File: config.mk
export PLATFORM = asap7
export DESIGN_NAME = disp_mux_sched
export DESIGN_NICKNAME = d
export VERILOG_FILES = /design/src/rtl/disp_mux_sched.sv
export SDC_FILE = /design/constraint.sdc
export NUM_CORES = 1
export LEC_CHECK = 0
export BUFFER_PORTS_ARGS = -buffer_cell BUFx3_ASAP7_75t_R
export CAP_MARGIN = 20
export CORE_MARGIN = 1.5
export CORE_UTILIZATION = 35
export CORNER = BC
export CTS_CLUSTER_DIAMETER = 8
export DETAILED_ROUTE_END_ITERATION = 12
export PLACE_DENSITY_LB_ADDON = 0.3
export SLEW_MARGIN = 20
export SYNTH_ARGS = -nofsm -noshare
export SYNTH_HDL_FRONTEND = slang
export SYNTH_SLANG_ARGS = --single-unit
File: constraint.sdc
# times in ps, capacitances in fF
create_clock -name clk -period 160 [get_ports clk]
set_input_delay 8 -clock clk [delete_from_list [all_inputs] [get_ports clk]]
set_output_delay 8 -clock clk [all_outputs]
set_load 5 [all_outputs]
File: src/rtl/disp_mux_sched.sv
`default_nettype none
// ============================================================================
// Module      : disp_mux_sched
// Description : Scan scheduler that shares one hex-to-7-segment decoder
//               across NUM_DIGITS common-anode digits. Each digit gets a
//               dead time with every anode off (anti-ghosting), then its
//               nibble is latched for the decoder and its anode is driven.
//
// Ports       : clk        - system clock (6 MHz oscillator)
//               reset      - synchronous, active-low reset
//               en         - 1 = scan digits, 0 = hold all anodes off
//               digit_val  - packed nibbles, digit i = digit_val[4*i +: 4]
//               hex_sel    - nibble presented to the shared decoder
//               an_n       - active-low anode enables
//               slot       - index of the digit currently blanking/driving
//               frame_tick - one-cycle pulse after every digit was scanned
//
// Revision    : 1.0 - initial release
// ============================================================================
module disp_mux_sched #(
  parameter int NUM_DIGITS   = 2,
  parameter int DWELL_CYCLES = 6000,
  parameter int BLANK_CYCLES = 60
) (
  input  logic                          clk,
  input  logic                          reset,
  input  logic                          en,
  input  logic [4*NUM_DIGITS-1:0]       digit_val,
  output logic [3:0]                    hex_sel,
  output logic [NUM_DIGITS-1:0]         an_n,
  output logic [$clog2(NUM_DIGITS)-1:0] slot,
  output logic                          frame_tick
);

  localparam int c_CNT_MAX = (DWELL_CYCLES > BLANK_CYCLES) ? DWELL_CYCLES : BLANK_CYCLES;
  localparam int c_CNT_W   = $clog2(c_CNT_MAX + 1);
  localparam int c_SLOT_W  = $clog2(NUM_DIGITS);

  localparam logic [c_CNT_W-1:0]  c_BLANK_LAST = c_CNT_W'(BLANK_CYCLES - 1);
  localparam logic [c_CNT_W-1:0]  c_DWELL_LAST = c_CNT_W'(DWELL_CYCLES - 1);
  localparam logic [c_SLOT_W-1:0] c_SLOT_LAST  = c_SLOT_W'(NUM_DIGITS - 1);

  typedef enum logic [0:0] {
    ST_BLANK = 1'b0,
    ST_DRIVE = 1'b1
  } state_t;

  // Scheduler state
  state_t                r_state,     w_state_nxt;
  logic [c_CNT_W-1:0]    r_cnt,       w_cnt_nxt;
  logic [c_SLOT_W-1:0]   r_scan_slot, w_scan_slot_nxt;
  logic                  r_wrapped,   w_wrapped_nxt;

  // Registered outputs
  logic [3:0]            r_hex_sel,    w_hex_sel_nxt;
  logic [NUM_DIGITS-1:0] r_an_n,       w_an_n_nxt;
  logic [c_SLOT_W-1:0]   r_slot_out,   w_slot_out_nxt;
  logic                  r_frame_tick, w_frame_tick_nxt;

  logic [NUM_DIGITS-1:0] w_slot_onehot;
  logic [3:0]            w_cur_nibble;

  generate
    for (genvar gi = 0; gi < NUM_DIGITS; gi++) begin : g_onehot
      assign w_slot_onehot[gi] = (r_scan_slot == c_SLOT_W'(gi));
    end
  endgenerate

  // Nibble of the digit currently owning the decoder
  always_comb begin
    w_cur_nibble = 4'h0;
    for (int i = 0; i < NUM_DIGITS; i++) begin
      if (w_slot_onehot[i]) begin
        w_cur_nibble = digit_val[4*i +: 4];
      end
    end
  end

  // Next-state and next-output logic. Outputs are computed from the state in
  // effect at the edge, so an_n and hex_sel switch on the same edge and the
  // decoder input can never move while an anode is on.
  always_comb begin
    w_state_nxt      = r_state;
    w_cnt_nxt        = r_cnt;
    w_scan_slot_nxt  = r_scan_slot;
    w_wrapped_nxt    = 1'b0;
    w_hex_sel_nxt    = r_hex_sel;
    w_an_n_nxt       = '1;
    w_slot_out_nxt   = r_scan_slot;
    w_frame_tick_nxt = 1'b0;

    if (!en) begin
      // Idle: restart the current slot from a full blank when re-enabled;
      // a pending frame pulse is dropped.
      w_state_nxt   = ST_BLANK;
      w_cnt_nxt     = '0;
      w_hex_sel_nxt = w_cur_nibble;
    end else begin
      case (r_state)
        ST_BLANK: begin
          w_hex_sel_nxt    = w_cur_nibble;
          w_frame_tick_nxt = r_wrapped;
          if (r_cnt == c_BLANK_LAST) begin
            w_state_nxt = ST_DRIVE;
            w_cnt_nxt   = '0;
          end else begin
            w_cnt_nxt = r_cnt + c_CNT_W'(1);
          end
        end
        ST_DRIVE: begin
          w_an_n_nxt = ~w_slot_onehot;
          if (r_cnt == c_DWELL_LAST) begin
            w_state_nxt = ST_BLANK;
            w_cnt_nxt   = '0;
            if (r_scan_slot == c_SLOT_LAST) begin
              w_scan_slot_nxt = '0;
              w_wrapped_nxt   = 1'b1;
            end else begin
              w_scan_slot_nxt = r_scan_slot + c_SLOT_W'(1);
            end
          end else begin
            w_cnt_nxt = r_cnt + c_CNT_W'(1);
          end
        end
        default: begin
          w_state_nxt = ST_BLANK;
          w_cnt_nxt   = '0;
        end
      endcase
    end
  end

  always_ff @(posedge clk) begin
    if (!reset) begin
      r_state      <= ST_BLANK;
      r_cnt        <= '0;
      r_scan_slot  <= '0;
      r_wrapped    <= 1'b0;
      r_hex_sel    <= 4'h0;
      r_an_n       <= '1;
      r_slot_out   <= '0;
      r_frame_tick <= 1'b0;
    end else begin
      r_state      <= w_state_nxt;
      r_cnt        <= w_cnt_nxt;
      r_scan_slot  <= w_scan_slot_nxt;
      r_wrapped    <= w_wrapped_nxt;
      r_hex_sel    <= w_hex_sel_nxt;
      r_an_n       <= w_an_n_nxt;
      r_slot_out   <= w_slot_out_nxt;
      r_frame_tick <= w_frame_tick_nxt;
    end
  end

  assign hex_sel    = r_hex_sel;
  assign an_n       = r_an_n;
  assign slot       = r_slot_out;
  assign frame_tick = r_frame_tick;

endmodule
`default_nettype wire

; Yosys cells after proc, flatten, opt, wreduce, memory -nomap -nowiden
; Index checks and enable logic that the tools add are counted.
[op_classes]
addsub = 2
n_eq_ne = 3
mux = 11
n_bitwise = 5
reduce_logical = 5
[ops]
columns = cell, count
row1 = $mux 13, 2
row2 = $pmux 13 s2, 1
row3 = $add 13x1->13 const B, 1
row4 = $eq 13x13->1 const B, 1
row5 = $eq 13x6->1 const B, 1
row6 = $mux 4, 3
row7 = $reduce_and 3->1, 2
row8 = $mux 1, 4
row9 = $not 1->1, 4
row10 = $reduce_and 4->1, 1
row11 = $reduce_or 3->1, 1
row12 = $ne 2x2->1 const B, 1
row13 = $not 2->2, 1
row14 = $pmux 1 s2, 1
row15 = $reduce_and 2->1, 1
row16 = $add 1x1->1 const B, 1
[word_totals]
reg_bits = 24
input_bits = 11
out_inout_bits = 8

; Longest topological paths before layout
; Gate-level depths: netlist of run 1.
[logic_depth]
word_depth = 3
depth_mapped = 6
depth_no_buf = 4

; Worst setup path before layout of run 1
; Ideal clock, no wire load.
[synth_path]
kind = register to register
start = register r_cnt[1]
end = register r_cnt[6]
setup_time_ps = 15.1
t_arrival_ps = 166.2
required_ps = 144.9
setup_slack_ps = -21.3
stages_incl_launch_ff = 6
path_buffers = 1
path_cell_list = DFFHQNx1 OR4x1 BUFx6f OR3x1 XOR2x2 AND2x2
[synth_between]
elab_chain_cells = 3
word_cells_on_any_way = 6
cone_classes = 1 x add/sub / 2 x eq/ne / 3 x mux
[synth_rtl]
columns = item, line
row1 = start: declaration, 50  ; logic [c_CNT_W-1:0] r_cnt, w_cnt_nxt;
row2 = start signal: assignment, 145  ; r_cnt <= w_cnt_nxt;
row3 = $add 13x1->13 (tied with other cells), "107, 122"
row4 = $mux 13 (on tied branches), "112, 103"
row5 = $pmux 13 s2 (*), 99  ; case (r_state)
; Every way passes the cells marked *; elsewhere a longest branch is shown, timed or not.
; A chain may end at the register's enable or synchronous reset.

; Worst setup path after layout of run 1
[layout_path]
start = register r_cnt[3]
end = register r_cnt[6]
; Same word-level chain as after synthesis.

==> flow_metrics.tcl, run 1 <==
set metrics [dict create \
    die_y_um 9.68 \
    yosys.area.top_type_share 0.449 \
    ys_seq_area_frac 0.449 \
    maxCapViolCount 0 \
    period_needed_ps 164 \
    place_hpwl_um 237 \
    wl_m2_um 115 \
    rsz0062_at_grt "yes" \
    crit_arrival_ps 194 \
    drt_iter0_drc 11 \
    setup_tns_ps -10.2 \
    clock_latency_ps 37 \
    power_density_mw_per_mm2 17300 \
    synthArstFlopShare 0 \
    critPathTopFamily "simple AND/OR/NAND/NOR gates" \
    path_class "flip-flop to flip-flop" \
    firstDrtPassIters 2 \
    crit_cells 4 \
    dpl.cell_count 201 \
    yosys_warnings 1 \
    synth_area_um2 15.6 \
    start_util 0.362 \
    slowest_stage "OR4x2" \
    cts_sinks 24 \
    cts_buffers 3 \
    worst-r2r-setup-slack_ps -4 \
    core-area_um2 43.0 \
    grt_overflow 0 \
    io_pins 19 \
    synth_cell_types 20 \
    regToRegStartpoint "r_cnt[3]$_SDFF_PN0_" \
    cts_tree "built" \
    finalHoldViolations 0 \
    slew_headroom 0.877 \
    critPathLaunch "r_cnt[3]$_SDFF_PN0_" \
    die_area_um2 93.6 \
    topRoutingLayerUsed "M5" \
    routedWlPerCell_um 1.39 \
    fp.dieW_um 9.68 \
    place.gp.congestion 0.487 \
    cts.clk_slew.worst_paths_ps 32 \
    fin_nets 181 \
    r2r_end "r_cnt[6]$_SDFF_PN0_" \
    port_buffers 18 \
    grt_max_degree 15 \
    yosysTopAreaCell "DFFHQNx1" \
    min_period_over_period 1.02 \
    synthesis.nets 129 \
    rows 24 \
    holdWs_ps 1.87 \
    cts_max_level 1 \
    critPathMaxStageDelay_ps 43 \
    vias 1177 \
    worst-path-buf-inv 0 \
    ys_top_cells_by_area "DFFHQNx1 45%, AND2x2 6.2%, INVx1 5.0%, OR3x1 5.0%, AND4x1 4.6%" \
    setup-violations-final 4 \
    violations "setup timing" \
    fin_skew_ps 3.34 \
    path_cells "OR4x2, OR3x1, XOR2x2, AND2x2" \
    grt_pass1_wl_um 503 \
    reg2reg_depth 4 \
    cts_buffer_depth 2 \
    area_growth_pct 37.0 \
    avgSynthCellArea_um2 0.132 \
    wl_m3_um 148 \
    dr_wl_m4_um 20 \
    min_path_type "input port to flip-flop" \
    cp-start-kind "flip-flop" \
    final_cells 217 \
    synth_ff_type "DFFHQNx1" \
    vdd_drop_max_mv 4.20 \
    cp_max_fo 7 \
    synthCells 118 \
    viasPerCell 5.42 \
    drive_gt1_frac 0.444 \
    routed_wl_um 301 \
    globalRouteTotalUtil 0.0435 \
    grt_pass1_vias 1194 \
    end_kind "flip-flop" \
    fmaxAchievable_mhz 6110 \
    antenna_cells 0 \
    p_leak_nw 14.9 \
    layout_setup_ws_ps -3.70 \
    status "finished with violations" \
    ys_ff_latch 24 \
    remaining_drc_errors 0 \
    crit_path_end "r_cnt[6]$_SDFF_PN0_" \
    ant_nets 0 \
    drv_slew 0 \
    ctsRootBufferMaster "BUFx2" \
    worst_pin_slew_ps 39.3 \
    worstPathRequired_ps 190 \
]
[logic make-up after synthesis]
group | after synthesis | share of synthesized area
flops | 24 | 0.449
compound gates | 17 | 0.123
xor+xnor | 4 | 0.0421
simple gates | 52 | 0.312
buf+inv | 21 | 0.0738
[final cells by class]
type / count / area, um2
inverter: 18 / 0.787
timing repair buffer: 50 / 4.42
tap: 48 / 1.40
clock inverter: 1 / 0.0729
fill: 235 / 21.7
clock buffer: 3 / 0.219
multi-input combinational: 73 / 7.48
sequential: 24 / 7.00
[cell usage after synthesis (2+ instances only)]
master / number
OR4x1: 4
AND2x2: 11
OAI21x1: 4
AND4x1: 7
AND5x1: 3
NAND2x1: 6
OR3x1: 9
DFFHQNx1: 24
BUFx6f: 2
XOR2x2: 2
AO21x1: 6
AOI211x1: 2
AND3x1: 8
NOR2x1: 3
OA211x2: 5
INVx1: 18
[cells in the final DEF (no fill, tap or decap), drive strengths merged, types with 4 or more instances in the layout]
cell / netlist / layout
AND2: 11 / 11
AND3: 8 / 8
AND4: 7 / 7
AO21: 6 / 6
BUF: 3 / 53
DFFHQN: 24 / 24
INV: 18 / 19
NAND2: 6 / 6
OA211: 5 / 5
OAI21: 4 / 4
OR3: 9 / 9
OR4: 4 / 4
[power breakdown]
| part | internal, mW | switching, mW |
|---|---|---|
| combinational | 0.0224 | 0.0168 |
| clock | 0.0294 | 0.0724 |
| sequential | 0.227 | 0.00110 |
| total | 0.279 | 0.0902 |
[worst min path at each step]
stage / start / end / cells past startpoint
floorplan: en / r_cnt[0]$_SDFF_PN0_ / 1
global placement: en / r_cnt[0]$_SDFF_PN0_ / 2
detailed placement: en / r_cnt[0]$_SDFF_PN0_ / 2
CTS: digit_val[6] / hex_sel[2]$_SDFFE_PN0P_ / 3
global route: reset / slot$_SDFF_PN0_ / 3
finish: reset / slot$_SDFF_PN0_ / 3
[metal layers]
layer	vias to the layer above	global-route usage
M1	505	-
M3	39	0.0864
M4	16	0.0139
M6	0	0
M7	-	0
M5	0	0.0241
M2	617	0.0874
[timing repair]
action	4_1_cts	5_1_grt
setup buffers	2	2
endpoints found under the hold margin	8	2
gates resized for setup	4	1
hold buffers	7	2
endpoints found under the setup margin	6	9
pin swaps	5	6
[tightest hold or removal path, stage by stage]
cell	delay (ps)
BUFx2	10
BUFx3	15
AND2x2	18
[sequential cells by signal, summed over array words and instances (netlist names)]
register,cells
r_state,1
frame_tick,1
an_n,2
r_wrapped,1
slot,1
hex_sel,4
r_scan_slot,1
r_cnt,13
[through the flow]
step / power (mW) / instance area [um2] / setup slack (ps) / utilization
after floorplan: 0.258 / 15.6 / -19.1 / -
after global placement: 0.271 / 20.0 / -11.1 / 0.465
after detailed placement: 0.271 / 20.0 / -14.6 / 0.465
after CTS: 0.369 / 21.1 / -4.54 / 0.491
after global routing: 0.379 / 21.4 / -7.03 / 0.497
final: 0.369 / 21.4 / -3.70 / 0.497
Note: power is estimated with default switching activity, not from simulation.
==> run 2, diff against run 1 <==
- ABC_AREA: unset -> 1
- clock period: 160 -> 174 ps (I/O delays scaled with it)
==> run 2 against run 1 <==
The flow now finishes without violations; core utilization down 4.8 points; die area up 14%; critical path depth up 3; clock power down 6%; non-clock buffer count down 16; sequential share of layout area down 2.2 points; worst setup slack better by 13 ps; final cell count up 7.8%; clock skew up 0.72 ps; largest power group unchanged; highest routed layer unchanged.
==> flow_metrics.tcl, run 2 <==
set metrics [dict create \
    status "completed" \
    start_util 0.367 \
    holdWs_ps 4.42 \
    yosys_warnings 1 \
    fmaxAchievable_mhz 6070 \
    rsz0062_at_grt "no" \
    cts_buffer_depth 2 \
    cts_max_level 1 \
    ys_ff_latch 24 \
    drive_gt1_frac 0.423 \
    ctsRootBufferMaster "BUFx2" \
    yosysTopAreaCell "DFFHQNx1" \
    place.gp.congestion 0.485 \
    vdd_drop_max_mv 4.10 \
    fp.dieW_um 10.3 \
    die_y_um 10.3 \
    place_area_um2 22.0 \
    yosys.area.top_type_share 0.372 \
    synth_ff_type "DFFHQNx1" \
    drv_slew 0 \
    place_hpwl_um 247 \
    cp_max_fo 5 \
    die_area_um2 107 \
    cts-resized-gates 0 \
    grt_pass1_wl_um 522 \
    dpl.cell_count 221 \
    firstDrtPassIters 2 \
    fin_nets 194 \
    fin_skew_ps 4.06 \
    synthXorXnorAreaFrac 0.0349 \
    dp_slack_ps 8.65 \
    synthCells 149 \
    setup-violations-final 0 \
    antenna_cells 0 \
    synthArstFlopShare 0 \
    worstPathRequired_ps 204 \
    synth_cell_types 25 \
    yosysMostFrequentCell "DFFHQNx1" \
    synthesis.nets 160 \
    worst_pin_slew_ps 58.8 \
    largest_reg_flops 13 \
    core-area_um2 51.2 \
    slew_headroom 0.816 \
    finalHoldViolations 0 \
    final_cell_mix "25 x BUFx3, 24 x DFFHQNx1, 21 x NOR2x1" \
    ant_nets 0 \
    synth_fa_ha_area_frac 0 \
    cp-start-kind "flip-flop" \
    synth_compound_area_frac 0.133 \
    cts_tree "built" \
    layout_commonest_cell "BUFx3" \
    end_kind "flip-flop" \
    layout_setup_ws_ps 9.16 \
    cts_buffers 3 \
    port_buffers 18 \
    synthSimpleGateAreaFrac 0.378 \
    ys_top_cells_by_area "DFFHQNx1 37%, NOR2x1 9.8%, AND2x2 6.1%, NOR2x2 5.4%, OA21x2 5.4%" \
    area_growth_pct 22.0 \
    p_leak_nw 14.3 \
    clock_latency_ps 38 \
    period_needed_ps 165 \
    rows 26 \
    routedWlPerCell_um 1.30 \
    power.total_mw 0.343 \
    avgSynthCellArea_um2 0.126 \
    path_class "flip-flop to flip-flop" \
    setup_tns_ps 0 \
    fin_util 0.448 \
    globalRouteTotalUtil 0.0364 \
    min_path_type "input port to flip-flop" \
    ys_seq_area_frac 0.372 \
    netlist_top_cells_count "24 x DFFHQNx1, 21 x NOR2x1, 20 x INVx1" \
    final_cells 234 \
    grt_pass1_vias 1229 \
    vias 1236 \
    crit_arrival_ps 195 \
    remaining_drc_errors 0 \
    grt_overflow 0 \
    viasPerCell 5.28 \
    fin_area_um2 22.9 \
    cts.clk_slew.worst_paths_ps 33 \
    io_pins 19 \
    synth_area_um2 18.8 \
    cts_sinks 24 \
    drt_iter0_drc 12 \
    routed_wl_um 305 \
    synth_comb_area_leader "simple AND/OR/NAND/NOR gates" \
    maxCapViolCount 0 \
    power_density_mw_per_mm2 15000 \
    grt_max_degree 15 \
    min_period_over_period 0.947 \
    registers.top_by_ff_count "r_cnt" \
]
-- run 2: layout make-up --
cell class,instances,area [um2]
sequential,24,7.00
clock inverter,1,0.0729
inverter,22,1.02
multi-input combinational,98,10.3
clock buffer,3,0.219
tap,52,1.52
fill,266,28.2
timing repair buffer,34,2.84
-- run 2: power by group --
part           internal, mW  switching (mW)
sequential            0.209         0.00150
clock                0.0272          0.0685
combinational        0.0208          0.0164
total                 0.257          0.0864
-- run 2: worst max-delay path, stage by stage, from the launching register on --
cell and delay, ps:
DFFHQNx1 51, NOR2x1 20, NAND2x2 20, INVx4 9
NAND2x2 15, NOR2x2 11, XOR2x2 23, NOR2x2 7
-- run 2: cells by family after synthesis --
| family | count (synthesis) |
|---|---|
| flip-flops | 24 |
| AND/OR/NAND/NOR | 70 |
| buffers and inverters | 27 |
| XOR/XNOR | 4 |
| AO/OA/AOI/OAI | 24 |
-- run 2: final timing paths --
path	startpoint	end	slack, ps	cells past startpoint
min reg2reg	r_wrapped$_SDFF_PN0_	frame_tick$_SDFF_PP0_	39	2
max reg2reg	r_cnt[2]$_SDFF_PN0_	r_cnt[12]$_SDFF_PN0_	9	7
min	reset	slot$_SDFF_PN0_	4	4
max	r_cnt[2]$_SDFF_PN0_	r_cnt[12]$_SDFF_PN0_	9	7
-- run 2: per-layer routing --
| layer | part of all wire | wire (um) | GRT usage | vias to the layer above |
|---|---|---|---|---|
| M1 | - | - | - | 525 |
| M2 | 0.42 | 128 | 0.0853 | 652 |
| M3 | 0.49 | 150 | 0.0694 | 44 |
| M4 | 0.046 | 14 | 0.00893 | 15 |
| M5 | 0.039 | 12 | 0.0123 | 0 |
| M6 | 0 | 0 | 0 | 0 |
| M7 | 0 | 0 | 0 | - |
-- run 2: what timing repair did --
item	4_1_cts	5_1_grt
hold buffers	9	0
endpoints found under the setup margin	0	0
setup buffers	0	0
endpoints found under the hold margin	9	0
